===== config.mk =====
export PLATFORM = ihp-sg13g2
export DESIGN_NAME = button_event_decoder_flat
export DESIGN_NICKNAME = d
export VERILOG_FILES = /design/src/rtl/button_event_decoder_pkg.sv /design/src/rtl/button_event_decoder_if.sv /design/src/rtl/button_event_decoder_edge.sv /design/src/rtl/button_event_decoder.sv /design/src/flat_wrapper.sv
export SDC_FILE = /design/constraint.sdc
export NUM_CORES = 1
export LEC_CHECK = 0
export BUFFER_PORTS_ARGS = -buffer_cell sg13g2_buf_2
export CORE_ASPECT_RATIO = 0.75
export CORE_MARGIN = 35
export CORE_UTILIZATION = 45
export DETAILED_ROUTE_END_ITERATION = 7
export HOLD_SLACK_MARGIN = 0.05
export PLACE_DENSITY = 0.66
export SLEW_MARGIN = 20
export SYNTH_ARGS = -nofsm -noshare
export SYNTH_HDL_FRONTEND = slang
export SYNTH_SLANG_ARGS = --single-unit

===== constraint.sdc =====
create_clock -name clk -period 1.6 [get_ports clk]
set_input_delay 0.08 -clock clk [delete_from_list [all_inputs] [get_ports clk]]
set_output_delay 0.08 -clock clk [all_outputs]
set_load 0.02 [all_outputs]

===== src/rtl/button_event_decoder_pkg.sv =====
// btn_pkg: FSM state type and counter sizing shared by the button event decoder.
// Compile option: BTN_AUTOREPEAT_EN sizes the counter for repeat counting as well.
package btn_pkg;

    typedef enum logic [1:0] {IDLE = 2'd0, PRESSED = 2'd1, LONG = 2'd2} btn_state_e;

    // The counter is cleared on every transition, so it only has to reach the larger
    // terminal count in use.
    function automatic int cnt_width(input int long_c, input int repeat_c);
        int m;
        m = (long_c > repeat_c) ? long_c : repeat_c;
`ifndef BTN_AUTOREPEAT_EN
        m = long_c;
`endif
        return $clog2(m);
    endfunction

endpackage


===== src/rtl/button_event_decoder_if.sv =====
// btn_evt_if: debounced button level and enable in, event pulses and hold levels out.
// master: drives btn_level/enable, observes events; slave: the decoder.
interface btn_evt_if;
    logic btn_level;
    logic enable;
    logic press_pulse;
    logic release_pulse;
    logic long_pulse;
    logic repeat_pulse;
    logic held;
    logic long_held;

    modport master (
        output btn_level, enable,
        input  press_pulse, release_pulse, long_pulse, repeat_pulse, held, long_held
    );

    modport slave (
        input  btn_level, enable,
        output press_pulse, release_pulse, long_pulse, repeat_pulse, held, long_held
    );
endinterface


===== src/rtl/button_event_decoder_edge.sv =====
// btn_edge_detect: registers the previous button sample and flags rising/falling edges.
// Ports: clk, rst_n (async, active-low), btn_level_i, rise_o, fall_o.
module btn_edge_detect (
    input  logic clk,
    input  logic rst_n,
    input  logic btn_level_i,
    output logic rise_o,
    output logic fall_o
);
    logic btn_q;

    // Resetting to 1 makes a button held through reset look already pressed.
    always_ff @(posedge clk or negedge rst_n) begin
        if (!rst_n) btn_q <= 1'b1;
        else        btn_q <= btn_level_i;
    end

    assign rise_o = btn_level_i & ~btn_q;
    assign fall_o = ~btn_level_i & btn_q;
endmodule


===== src/rtl/button_event_decoder.sv =====
// button_event_decoder: turns a debounced button level into press/release/long/repeat pulses.
// Ports: clk, rst_n (async, active-low), bus (btn_evt_if.slave).
// Parameters: LONG_CYCLES press-to-long hold, REPEAT_CYCLES auto-repeat period (both >= 2).
// Compile option: BTN_AUTOREPEAT_EN enables repeat pulses; otherwise repeat_pulse is 0.
module button_event_decoder
    import btn_pkg::*;
#(
    parameter int LONG_CYCLES   = 50_000_000,
    parameter int REPEAT_CYCLES = 10_000_000
) (
    input logic       clk,
    input logic       rst_n,
    btn_evt_if.slave  bus
);
    localparam int CW = cnt_width(LONG_CYCLES, REPEAT_CYCLES);
    localparam logic [1:0] S_IDLE    = IDLE;
    localparam logic [1:0] S_PRESSED = PRESSED;
    localparam logic [1:0] S_LONG    = LONG;
    localparam logic [CW-1:0] LONG_TC = CW'(LONG_CYCLES - 1);
`ifdef BTN_AUTOREPEAT_EN
    localparam logic [CW-1:0] REP_TC = CW'(REPEAT_CYCLES - 1);
`endif

    logic          rise, fall;
    logic [1:0]    state_q, state_d;
    logic [CW-1:0] cnt_q, cnt_d;
    logic          press_q, press_d, release_q, release_d;
    logic          long_q, long_d, repeat_q, repeat_d;
    logic          held_q, long_held_q;

    btn_edge_detect u_edge (
        .clk         (clk),
        .rst_n       (rst_n),
        .btn_level_i (bus.btn_level),
        .rise_o      (rise),
        .fall_o      (fall)
    );

    // Release outranks a coinciding terminal count because fall is tested first.
    always_comb begin
        state_d   = state_q;
        cnt_d     = cnt_q;
        press_d   = 1'b0;
        release_d = 1'b0;
        long_d    = 1'b0;
        repeat_d  = 1'b0;
        if (!bus.enable) begin
            state_d = S_IDLE;
            cnt_d   = '0;
        end else begin
            case (state_q)
                S_IDLE: if (rise) begin
                    state_d = S_PRESSED;
                    cnt_d   = '0;
                    press_d = 1'b1;
                end
                S_PRESSED: if (fall) begin
                    state_d   = S_IDLE;
                    cnt_d     = '0;
                    release_d = 1'b1;
                end else if (cnt_q == LONG_TC) begin
                    state_d = S_LONG;
                    cnt_d   = '0;
                    long_d  = 1'b1;
                end else begin
                    cnt_d = cnt_q + CW'(1);
                end
                S_LONG: if (fall) begin
                    state_d   = S_IDLE;
                    cnt_d     = '0;
                    release_d = 1'b1;
                end else begin
`ifdef BTN_AUTOREPEAT_EN
                    cnt_d    = (cnt_q == REP_TC) ? '0 : cnt_q + CW'(1);
                    repeat_d = (cnt_q == REP_TC);
`else
                    cnt_d = '0;
`endif
                end
                default: begin
                    state_d = S_IDLE;
                    cnt_d   = '0;
                end
            endcase
        end
    end

    // held/long_held are registered from the next state so they move with the pulses.
    always_ff @(posedge clk or negedge rst_n) begin
        if (!rst_n) begin
            state_q     <= S_IDLE;
            cnt_q       <= '0;
            press_q     <= 1'b0;
            release_q   <= 1'b0;
            long_q      <= 1'b0;
            repeat_q    <= 1'b0;
            held_q      <= 1'b0;
            long_held_q <= 1'b0;
        end else begin
            state_q     <= state_d;
            cnt_q       <= cnt_d;
            press_q     <= press_d;
            release_q   <= release_d;
            long_q      <= long_d;
            repeat_q    <= repeat_d;
            held_q      <= (state_d == S_PRESSED) || (state_d == S_LONG);
            long_held_q <= (state_d == S_LONG);
        end
    end

    assign bus.press_pulse   = press_q;
    assign bus.release_pulse = release_q;
    assign bus.long_pulse    = long_q;
    assign bus.repeat_pulse  = repeat_q;
    assign bus.held          = held_q;
    assign bus.long_held     = long_held_q;
endmodule


===== src/flat_wrapper.sv =====
// flat-port wrapper written by rule: the top's interface ports become plain ports
module button_event_decoder_flat import btn_pkg::*;
#(
    parameter int LONG_CYCLES   = 50_000_000,
    parameter int REPEAT_CYCLES = 10_000_000
)
  (clk, rst_n, bus_btn_level, bus_enable, bus_press_pulse, bus_release_pulse, bus_long_pulse, bus_repeat_pulse, bus_held, bus_long_held);
  btn_evt_if bus_i ();
  input logic clk;
  input logic rst_n;
  input wire logic [$bits(bus_i.btn_level)-1:0] bus_btn_level;
  input wire logic [$bits(bus_i.enable)-1:0] bus_enable;
  output wire logic [$bits(bus_i.press_pulse)-1:0] bus_press_pulse;
  output wire logic [$bits(bus_i.release_pulse)-1:0] bus_release_pulse;
  output wire logic [$bits(bus_i.long_pulse)-1:0] bus_long_pulse;
  output wire logic [$bits(bus_i.repeat_pulse)-1:0] bus_repeat_pulse;
  output wire logic [$bits(bus_i.held)-1:0] bus_held;
  output wire logic [$bits(bus_i.long_held)-1:0] bus_long_held;
  assign bus_i.btn_level = bus_btn_level;
  assign bus_i.enable = bus_enable;
  assign bus_press_pulse = bus_i.press_pulse;
  assign bus_release_pulse = bus_i.release_pulse;
  assign bus_long_pulse = bus_i.long_pulse;
  assign bus_repeat_pulse = bus_i.repeat_pulse;
  assign bus_held = bus_i.held;
  assign bus_long_held = bus_i.long_held;
  button_event_decoder #(.LONG_CYCLES(LONG_CYCLES), .REPEAT_CYCLES(REPEAT_CYCLES)) u_core (.clk(clk), .rst_n(rst_n), .bus(bus_i));
endmodule

==> results of run 1 <==
==> routing by layer <==
layer | share of wire | wire (um)
Metal5 | 0 | 0
Metal4 | 0.025 | 145
Metal3 | 0.50 | 2930
Metal2 | 0.48 | 2790
==> how the worst min path moves through the flow <==
stage | from | slack (ns) | endpoint | cells past startpoint
after CTS | rst_n | 0.07 | u_core.cnt_q[6] | 1
final | rst_n | 0.08 | u_core.cnt_q[6] | 1
after global routing | rst_n | 0.07 | u_core.cnt_q[9] | 1
after floorplan | bus_btn_level | 0.14 | u_core.u_edge.btn_q | 1
after detailed placement | bus_btn_level | 0.22 | u_core.u_edge.btn_q | 2
after global placement | bus_btn_level | 0.22 | u_core.u_edge.btn_q | 2
==> what timing repair did <==
action                                  CTS  global route
hold buffers                              2             0
gates resized for setup                   0             0
hold endpoints to repair                  5             0
setup buffers                             0             0
endpoints found under the setup margin    0             0
==> flip-flops by register name (all words and copies together), names as in the netlist <==
register / count
u_core.bus.long_pulse: 1
u_core.bus.press_pulse: 1
u_core.u_edge.btn_q: 1
u_core.bus.release_pulse: 1
u_core.bus.held: 1
u_core.bus.long_held: 1
u_core.state_q: 1
u_core.cnt_q: 26
==> layout by cell type, fill, tap and decap left out, types with 5 or more instances in the layout <==
cell type	instances
a21o_1	8
inv_1	22
nor2_1	17
nand4_1	15
buf_4	9
buf_1	28
buf_2	9
nand2_1	17
nand3_1	28
and2_1	5
a21oi_1	9
nor3_1	7
a22oi_1	8
dfrbpq_1	33
o21ai_1	21
==> power by group <==
part	switching, W	internal [W]
Clock	0.000205	0.000219
Combinational	0.0000439	0.0000230
Sequential	0.00000514	0.00112
==> worst max-delay path, cell delays in order (launching register included) <==
cell,delay (ns)
dfrbpq_1,0.24
nand4_1,0.31
nor3_2,0.18
nand4_1,0.17
buf_1,0.15
buf_1,0.14
nand4_1,0.07
nand3_1,0.07
==> cells by family (layout without fill, tap and decap cells) <==
group | after synthesis | after routing | share of synthesized area
AND/OR/NAND/NOR | 114 | 114 | 0.323
XOR/XNOR | 1 | 1 | 0.00426
flip-flops | 33 | 33 | 0.475
other | 1 | 1 | 0.00213
buffers and inverters | 29 | 70 | 0.0608
AO/OA/AOI/OAI | 46 | 46 | 0.135
==> through the flow <==
stage,hold slack [ns],setup WS [ns],cells
global placement,0.224,0.223,247
floorplan,0.140,0.389,224
CTS,0.0744,0.174,265
detailed placement,0.222,0.186,247
global route,0.0669,0.00637,265
finish,0.0811,0.152,265
==> cell type report <==
type,instances,area (sq um)
timing repair buffer,39,318
inverter,15,81.6
sequential,33,1620
multi-input combinational,161,1570
clock inverter,7,38.1
clock buffer,9,131
tie,1,7.26
fill,414,3440
==> flow_summary.rst, run 1 <==
.. list-table::
   :header-rows: 1

   * - Metric
     - Value
   * - Status
     - finished, final reports clean
   * - Clock latency on the worst-skew pair
     - 0.22 ns
   * - Metal3 capacity usage during global routing
     - 0.0603
   * - Antenna Cells
     - 0
   * - Dominant register cell in the synthesized netlist
     - dfrbpq_1
   * - Standard cell area after detailed placement
     - 0.00356 sq mm
   * - Core area
     - 0.00720 sq mm
   * - Class of the worst hold path
     - primary input to asynchronous set/reset pin
   * - Final routed wire length divided by cell count
     - 22.1 um
   * - Setup CP Type
     - flip-flop to flip-flop
   * - Maximum frequency from static timing analysis
     - 691 MHz
   * - Layout Utilization
     - 0.523
   * - Final setup violation count
     - 0
   * - Final routed wirelength across all metal layers
     - 5860 um
   * - Max-fanout violation count
     - 0
   * - Number of standard cells after synthesis
     - 224
   * - Global routing Metal4 resource utilization
     - 0
   * - Sinks on the clock net
     - 33
   * - Placer congestion estimate
     - 0.471
   * - Crit path arrival time
     - 1.54 ns
   * - Critical path launch point type
     - flip-flop
   * - Critical path required time
     - 1.70 ns
   * - Timing startpoint of the critical path
     - u_core.cnt_q[1]
   * - # Max-Cap Violations
     - 0
   * - Unrepaired setup endpoints after global routing
     - false
   * - Layer carrying the most global-route usage
     - Metal2
   * - Post-route minimum period
     - 1.45 ns
   * - Tap Count
     - 0
   * - TritonCTS clock tree
     - built
   * - Post-layout power
     - 0.00162 W
   * - Static Leakage
     - 231 nW
   * - GRT Metal2 Usage
     - 0.0729
   * - Number of CTS-inserted buffers
     - 9
   * - Syn_area_per_cell
     - 15.2 sq um
   * - Library cell used as clock root buffer
     - buf_4
   * - Chip height
     - 145 um
   * - Final max-slew violation count
     - 0
   * - Maximum fanout along the worst path
     - 7
   * - Endpoint of the worst register-to-register path
     - u_core.cnt_q[15]
   * - Final global-route overflow total
     - 0
   * - Pin slew with the least headroom to its limit
     - 0.377 ns
   * - Die area
     - 0.0248 sq mm
   * - Skew final
     - 0.00509 ns
   * - Cell type with the highest aggregate area in the netlist
     - dfrbpq_1
   * - IO Port Bufs
     - 8
   * - Netlist area before placement
     - 0.00340 sq mm
   * - Count of unresolved DRC violations after routing
     - 0
   * - Register-to-Register Path Depth
     - 7
   * - Sequential-to-total area share from yosys stat
     - 0.475
   * - Critical R2R Launch
     - u_core.cnt_q[1]
   * - Final HPWL DP
     - 4410 um
   * - Maximum VDD drop
     - 4.32 mV
   * - Number of antenna violations at the first check in global routing
     - 0
   * - H-tree level count
     - 3
   * - Most frequent cell after synthesis
     - dfrbpq_1
   * - Worst-path clk slew
     - 0.04 ns
   * - Initial core utilization
     - 0.472
   * - Endpoints failing hold
     - 0
   * - Worst slew slack as a fraction of its limit
     - 0.849
   * - Yosys warnings
     - 1
   * - Core Rows
     - 19
   * - Pwr per Cell Area
     - 429 mW/mm^2
   * - Fraction of layout cells with a size suffix above 1
     - 0.0830
   * - Global routing usage summed across all routing layers
     - 0.0330
   * - Register bit count reported by yosys
     - 33
   * - Pre-Repair DR Iteration Count
     - 4
   * - Post-route standard cell area excluding fillers
     - 0.00376 sq mm
   * - Area added between synthesis and finish
     - 10.6%
   * - Routed Antenna Nets
     - 0
   * - Bufs on Longest Clock Path
     - 2
   * - First-iteration detailed-routing DRC count
     - 83
   * - Ranking of synthesized cells by instance count
     - dfrbpq_1, nand3_1, o21ai_1
   * - Net count of the finished layout
     - 264
   * - Nets in the synthesized netlist
     - 228
   * - Post-route fraction of the period consumed by the critical path
     - 0.905
   * - Die span in x
     - 170 um
   * - Global-route wire length before repair
     - 9600 um
   * - Number of placed I/O pins
     - 10
   * - Vias after detailed routing
     - 1690
   * - Post-Route Setup TNS
     - 0 ns
   * - Kind of end point of the critical path
     - flip-flop
   * - R2r setup slk
     - 0.15 ns
   * - CP Capture Point
     - u_core.cnt_q[15]
   * - Ratio of routed vias to standard cells
     - 6.38
   * - Synth top area share
     - 0.475
   * - Synth area leaders
     - dfrbpq_1, nand3_1, o21ai_1
   * - Number of distinct library cells after synthesis
     - 28
   * - Vias in the first global route
     - 1710
   * - Pin count of the biggest net entering global routing
     - 9
Power figures use the tool's default switching activity.
==> run 2: changes to the inputs <==
- CTS_CLUSTER_DIAMETER: not set -> 40
- RECOVER_POWER: not set -> 100
==> run 2 against run 1 <==
  * Clock-buffer cell count is the same
  * Clock skew is essentially flat
  * Power shrank 0.16%
  * Critical endpoint is now u_core.cnt_q[25]
  * Largest cell class unchanged
  * Combinational power shrank 3%
  * Global-route usage is the same
  * Fmax shrank 1.3%
  * Routed wire length shrank 0.26%
  * Flip-flop and latch count is the same
  * Via count shrank 0.65%
==> flow_summary.rst, run 2 (synthesis gave the netlist of run 1 again) <==
.. list-table::
   :header-rows: 1

   * - Metric
     - Value
   * - Status
     - finished, final reports clean
   * - Post-route standard cell area excluding fillers
     - 0.00374 sq mm
   * - Pwr per Cell Area
     - 432 mW/mm^2
   * - Max-fanout violation count
     - 0
   * - Core area
     - 0.00720 sq mm
   * - Net count of the finished layout
     - 264
   * - Worst hold slack after final layout
     - 0.139 ns
   * - Post-Route Setup TNS
     - 0 ns
   * - TritonCTS clock tree
     - built
   * - Unrepaired setup endpoints after global routing
     - false
   * - Final max-slew violation count
     - 0
   * - Global routing Metal4 resource utilization
     - 0
   * - Endpoints failing hold
     - 0
   * - Core Rows
     - 19
   * - Fraction of layout cells with a size suffix above 1
     - 0.0491
   * - Vias in the first global route
     - 1710
   * - Setup CP Type
     - flip-flop to flip-flop
   * - Switching power
     - 0.000252 W
   * - Count of unresolved DRC violations after routing
     - 0
   * - Sw Ratio
     - 0.156
   * - Metal3 capacity usage during global routing
     - 0.0603
   * - Final HPWL DP
     - 4410 um
   * - Pin count of the biggest net entering global routing
     - 9
   * - Maximum VDD drop
     - 2.94 mV
   * - Final setup violation count
     - 0
   * - Cell-internal power
     - 0.00136 W
   * - Comb pwr share
     - 0.040
   * - Max FFs per register
     - 26
   * - Sinks on the clock net
     - 33
   * - Post-route fraction of the period consumed by the critical path
     - 0.917
   * - Kind of end point of the critical path
     - flip-flop
   * - Leading cell type in the layout, fill and taps excluded
     - buf_1
   * - Number of antenna violations at the first check in global routing
     - 0
   * - Placer congestion estimate
     - 0.471
   * - Static Leakage
     - 231 nW
   * - Reg power frac
     - 0.698
   * - Layer carrying the most global-route usage
     - Metal2
   * - Pin slew with the least headroom to its limit
     - 0.387 ns
   * - Chip height
     - 145 um
   * - Antenna Cells
     - 0
   * - Area added between synthesis and finish
     - 9.86%
   * - Number of placed I/O pins
     - 10
   * - Post-route minimum period
     - 1.47 ns
   * - IO Port Bufs
     - 8
   * - Critical path required time
     - 1.69 ns
   * - Largest register by flop count
     - u_core.cnt_q
   * - Vias after detailed routing
     - 1679
   * - R2r setup slk
     - 0.13 ns
   * - Global routing usage summed across all routing layers
     - 0.0330
   * - Global-route wire length before repair
     - 9600 um
   * - Maximum frequency from static timing analysis
     - 682 MHz
   * - Quantity of gates resized following cts
     - 0
   * - Class of the worst hold path
     - primary input to asynchronous set/reset pin
   * - First-iteration detailed-routing DRC count
     - 78
   * - Critical path launch point type
     - flip-flop
   * - GRT Metal2 Usage
     - 0.0729
   * - Number of CTS-inserted buffers
     - 9
   * - Skew final
     - 0.00514 ns
   * - Final routed wire length divided by cell count
     - 22.1 um
   * - Final routed wirelength across all metal layers
     - 5850 um
   * - Standard cell area after detailed placement
     - 0.00356 sq mm
   * - Routed Antenna Nets
     - 0
   * - Placed Cells incl. Taps
     - 247
   * - Tap Count
     - 0
   * - Maximum fanout along the worst path
     - 6
   * - Die span in x
     - 170 um
   * - Worst slew slack as a fraction of its limit
     - 0.846
   * - Post-route insts no fill
     - 265
   * - # Max-Cap Violations
     - 0
   * - Pre-Repair DR Iteration Count
     - 4
   * - Library cell used as clock root buffer
     - buf_4
   * - Initial core utilization
     - 0.472
   * - Crit path arrival time
     - 1.56 ns
   * - Ratio of routed vias to standard cells
     - 6.34
   * - Die area
     - 0.0248 sq mm
   * - Clk network pwr share
     - 0.262
   * - Commonest cells after routing, fill and taps aside
     - buf_1, dfrbpq_1, nand3_1, inv_1, o21ai_1
   * - Post-layout power
     - 0.00161 W
   * - Clock latency on the worst-skew pair
     - 0.22 ns
   * - Bufs on Longest Clock Path
     - 2
   * - H-tree level count
     - 3
   * - Final global-route overflow total
     - 0
   * - Worst-path clk slew
     - 0.04 ns
[run 2: per-stage QoR]
step	utilization	setup slack, ns
floorplan	-	0.389
global placement	0.495	0.223
detailed placement	0.495	0.186
CTS	0.523	0.174
global route	0.519	0.00453
finish	0.519	0.133
[run 2: worst paths after layout]
path	startpoint	endpoint	cells after the start
max	u_core.cnt_q[1]	u_core.cnt_q[25]	5
min	rst_n	u_core.cnt_q[6]	1
max reg2reg	u_core.cnt_q[1]	u_core.cnt_q[25]	5
min reg2reg	u_core.cnt_q[5]	u_core.cnt_q[5]	1
max in group asynchronous	rst_n	u_core.cnt_q[15]	3
min in group clk	u_core.cnt_q[5]	u_core.cnt_q[5]	1
[run 2: per-layer routing]
metal / share of wire / vias to the layer above / wire length (um)
Metal1: - / 907 / -
Metal2: 0.48 / 743 / 2810
Metal3: 0.50 / 27 / 2900
Metal4: 0.019 / 2 / 112
Metal5: 0.0038 / - / 22
[run 2: critical path, cell delays in order (launching register included)]
cell and delay [ns]:
dfrbpq_1 0.24, nand4_1 0.28, nor4_1 0.35, nand4_1 0.21, or3_1 0.17, a22oi_1 0.08
[run 2: power by group through the flow]
stage | clock, W | sequential (W) | combinational [W]
after global routing | 0.000468 | 0.00113 | 0.0000723
final | 0.000423 | 0.00113 | 0.0000652
after global placement | 0 | 0.00114 | 0.0000638
after detailed placement | 0 | 0.00114 | 0.0000635
after floorplan | 0 | 0.00114 | 0.0000334
after CTS | 0.000433 | 0.00113 | 0.0000672
[run 2: final cells by class]
cell class              instances  area (sq um)
repair buffers                 39           303
clock buffers                   9           131
inverters                      15          81.6
tie cells                       1          7.26
flip-flops and latches         33          1620
clock inverters                 7          38.1
multi-input cells             161          1560
fillers                       421          3470
[run 2: repair_timing]
action	in CTS	in global routing
setup buffers	0	0
endpoints found under the hold margin	5	0
hold buffers	2	0
==> run 3: changes to the inputs <==
- ABC_AREA: not set -> 1
- PLACE_DENSITY: 0.66 -> 0.67
==> run 3 against run 2 <==
  * Synthesized area down 14%
  * Routed wire length down 17%
  * Register-to-register slack worse by 0.02 ns
  * Die area down 7.8%
  * Largest power group unchanged
  * First-iteration DRC count up 35%
==> flow_summary.rst, run 3 <==
.. list-table::
   :header-rows: 1

   * - Metric
     - Value
   * - Max-fanout violation count
     - 0
   * - Sequential-to-total area share from yosys stat
     - 0.552
   * - Fraction of layout cells with a size suffix above 1
     - 0.0733
   * - Syn_area_per_cell
     - 14.9 sq um
   * - Leading cell type in the layout, fill and taps excluded
     - inv_1
   * - Post-route fraction of the period consumed by the critical path
     - 0.930
   * - Final HPWL DP
     - 3730 um
   * - Synth top area share
     - 0.552
   * - Skew final
     - 0.00359 ns
   * - Synth area leaders
     - dfrbpq_1, nand2_1, inv_1
   * - Worst slew slack as a fraction of its limit
     - 0.912
   * - Filler cells
     - 330
   * - Tap Count
     - 0
   * - Pin count of the biggest net entering global routing
     - 9
   * - Static Leakage
     - 183 nW
   * - Setup CP Type
     - flip-flop to flip-flop
   * - Largest register by flop count
     - u_core.cnt_q
   * - Critical path required time
     - 1.71 ns
   * - Final routed wirelength across all metal layers
     - 4850 um
   * - Core Rows
     - 17
   * - Quantity of gates resized following cts
     - 0
   * - Final routed wire length divided by cell count
     - 20.9 um
   * - Final global-route overflow total
     - 0
   * - # Max-Cap Violations
     - 0
   * - Dominant register cell in the synthesized netlist
     - dfrbpq_1
   * - Unrepaired setup endpoints after global routing
     - false
   * - Global-route wire length before repair
     - 8080 um
   * - Maximum fanout along the worst path
     - 6
   * - Netlist area before placement
     - 0.00293 sq mm
   * - Die span in x
     - 163 um
   * - Bufs on Longest Clock Path
     - 2
   * - Kind of end point of the critical path
     - flip-flop
   * - Standard cell area after detailed placement
     - 0.00305 sq mm
   * - Commonest cells after routing, fill and taps aside
     - inv_1, nand2_1, dfrbpq_1, nor2_1, buf_1
   * - Worst-path clk slew
     - 0.04 ns
   * - Routed Antenna Nets
     - 0
   * - Most frequent cell after synthesis
     - inv_1
   * - Final setup violation count
     - 0
   * - Global routing usage summed across all routing layers
     - 0.0311
   * - Register bit count reported by yosys
     - 33
   * - Critical path launch point type
     - flip-flop
   * - Pin slew with the least headroom to its limit
     - 0.221 ns
   * - Antenna Cells
     - 0
   * - Worst hold slack after final layout
     - 0.200 ns
   * - First-iteration detailed-routing DRC count
     - 105
   * - Library cell used as clock root buffer
     - buf_4
   * - Detail Route Metal3 WL
     - 2320 um
   * - Number of antenna violations at the first check in global routing
     - 0
   * - Final max-slew violation count
     - 0
   * - Dpl ws
     - 0.113 ns
   * - TritonCTS clock tree
     - built
   * - Initial core utilization
     - 0.490
   * - Die area
     - 0.0228 sq mm
   * - Status
     - finished, final reports clean
   * - Endpoints failing hold
     - 0
   * - Worst Setup Slack, final
     - 0.112 ns
   * - Maximum frequency from static timing analysis
     - 672 MHz
   * - Post-layout power
     - 0.00165 W
   * - Clock latency on the worst-skew pair
     - 0.22 ns
   * - Max FFs per register
     - 26
   * - Post-route standard cell area excluding fillers
     - 0.00326 sq mm
   * - Maximum VDD drop
     - 2.85 mV
   * - Nets in the synthesized netlist
     - 201
   * - Placer congestion estimate
     - 0.482
   * - Post-Route Setup TNS
     - 0 ns
   * - Number of distinct library cells after synthesis
     - 21
   * - Yosys warnings
     - 1
   * - Vias in the first global route
     - 1429
   * - Vias after detailed routing
     - 1343
   * - Net count of the finished layout
     - 231
   * - Ranking of synthesized cells by instance count
     - inv_1, dfrbpq_1, nand2_1
   * - Pwr per Cell Area
     - 506 mW/mm^2
   * - Number of placed I/O pins
     - 10
   * - IO Port Bufs
     - 8
   * - Chip height
     - 140 um
   * - Pre-Repair DR Iteration Count
     - 4
   * - Metal2 Routed Length
     - 2420 um
   * - Metal4 routed WL
     - 106 um
   * - Number of standard cells after synthesis
     - 197
   * - Cell type with the highest aggregate area in the netlist
     - dfrbpq_1
   * - Ratio of routed vias to standard cells
     - 5.79
   * - Area added between synthesis and finish
     - 11.1%
   * - Number of CTS-inserted buffers
     - 9
   * - Count of unresolved DRC violations after routing
     - 0
   * - H-tree level count
     - 3
   * - Core area
     - 0.00598 sq mm
   * - Post-route minimum period
     - 1.49 ns
   * - Sinks on the clock net
     - 33
   * - Class of the worst hold path
     - primary input to asynchronous set/reset pin
   * - Crit path arrival time
     - 1.60 ns
run 3: worst paths after layout:
check | startpoint | endpoint | slack (ns) | cells past startpoint
setup / recovery | u_core.cnt_q[1] | u_core.cnt_q[25] | 0.11 | 9
hold / removal | rst_n | u_core.cnt_q[11] | 0.20 | 1
setup reg to reg | u_core.cnt_q[1] | u_core.cnt_q[25] | 0.11 | 9
hold reg to reg | u_core.cnt_q[5] | u_core.cnt_q[5] | 0.30 | 2
max in group asynchronous | rst_n | u_core.cnt_q[24] | 0.90 | 3
min in group clk | u_core.cnt_q[5] | u_core.cnt_q[5] | 0.30 | 2
run 3: cell type report:
cell class,count,area [sq um],share of cell area
multi-input combinational,125,1100,0.337
clock buffer,9,131,0.0401
inverter,36,196,0.0602
clock inverter,7,38.1,0.0117
sequential,33,1620,0.497
timing repair buffer,21,171,0.0524
tie,1,7.26,0.00223
run 3: cell families (layout without fill, tap and decap cells):
group	count (synthesis)	after routing	share of synthesized area
AND/OR/NAND/NOR	98	98	0.287
flip-flops	33	33	0.552
buffers and inverters	38	73	0.0718
AO/OA/AOI/OAI	27	27	0.0867
other	1	1	0.00248
run 3: power by group:
| group | internal, W | switching, W |
|---|---|---|
| Sequential | 0.00114 | 0.00000690 |
| Clock | 0.000219 | 0.000203 |
| Combinational | 0.0000230 | 0.0000543 |
| Total | 0.00138 | 0.000264 |
run 3: repair_timing:
action	4_1_cts	5_1_grt
endpoints found under the hold margin	3	0
setup endpoints to repair	0	4
setup buffers	0	3
hold buffers	2	0
run 3: critical path: stages (launching register included):
cell	delay, ns
dfrbpq_1	0.20
nand2_2	0.07
nor2_2	0.12
nand3_1	0.13
nor3_2	0.15
nand4_1	0.19
nor3_2	0.22
nand3_1	0.14
nand2_1	0.06
nor2b_2	0.10
run 3: stage by stage:
stage          instances   util
3_3_place_gp         211  0.509
6_report             232  0.544
2_1_floorplan        197      -
5_1_grt              232  0.544
4_1_cts              229  0.543
3_5_place_dp         211  0.509
run 3: layer usage:
metal   share of wire  track usage  vias up
Metal5              0            0        -
Metal4          0.022     0.000386        0
Metal3           0.48       0.0541       16
Metal2           0.50       0.0718      601
Metal1              -            -      726
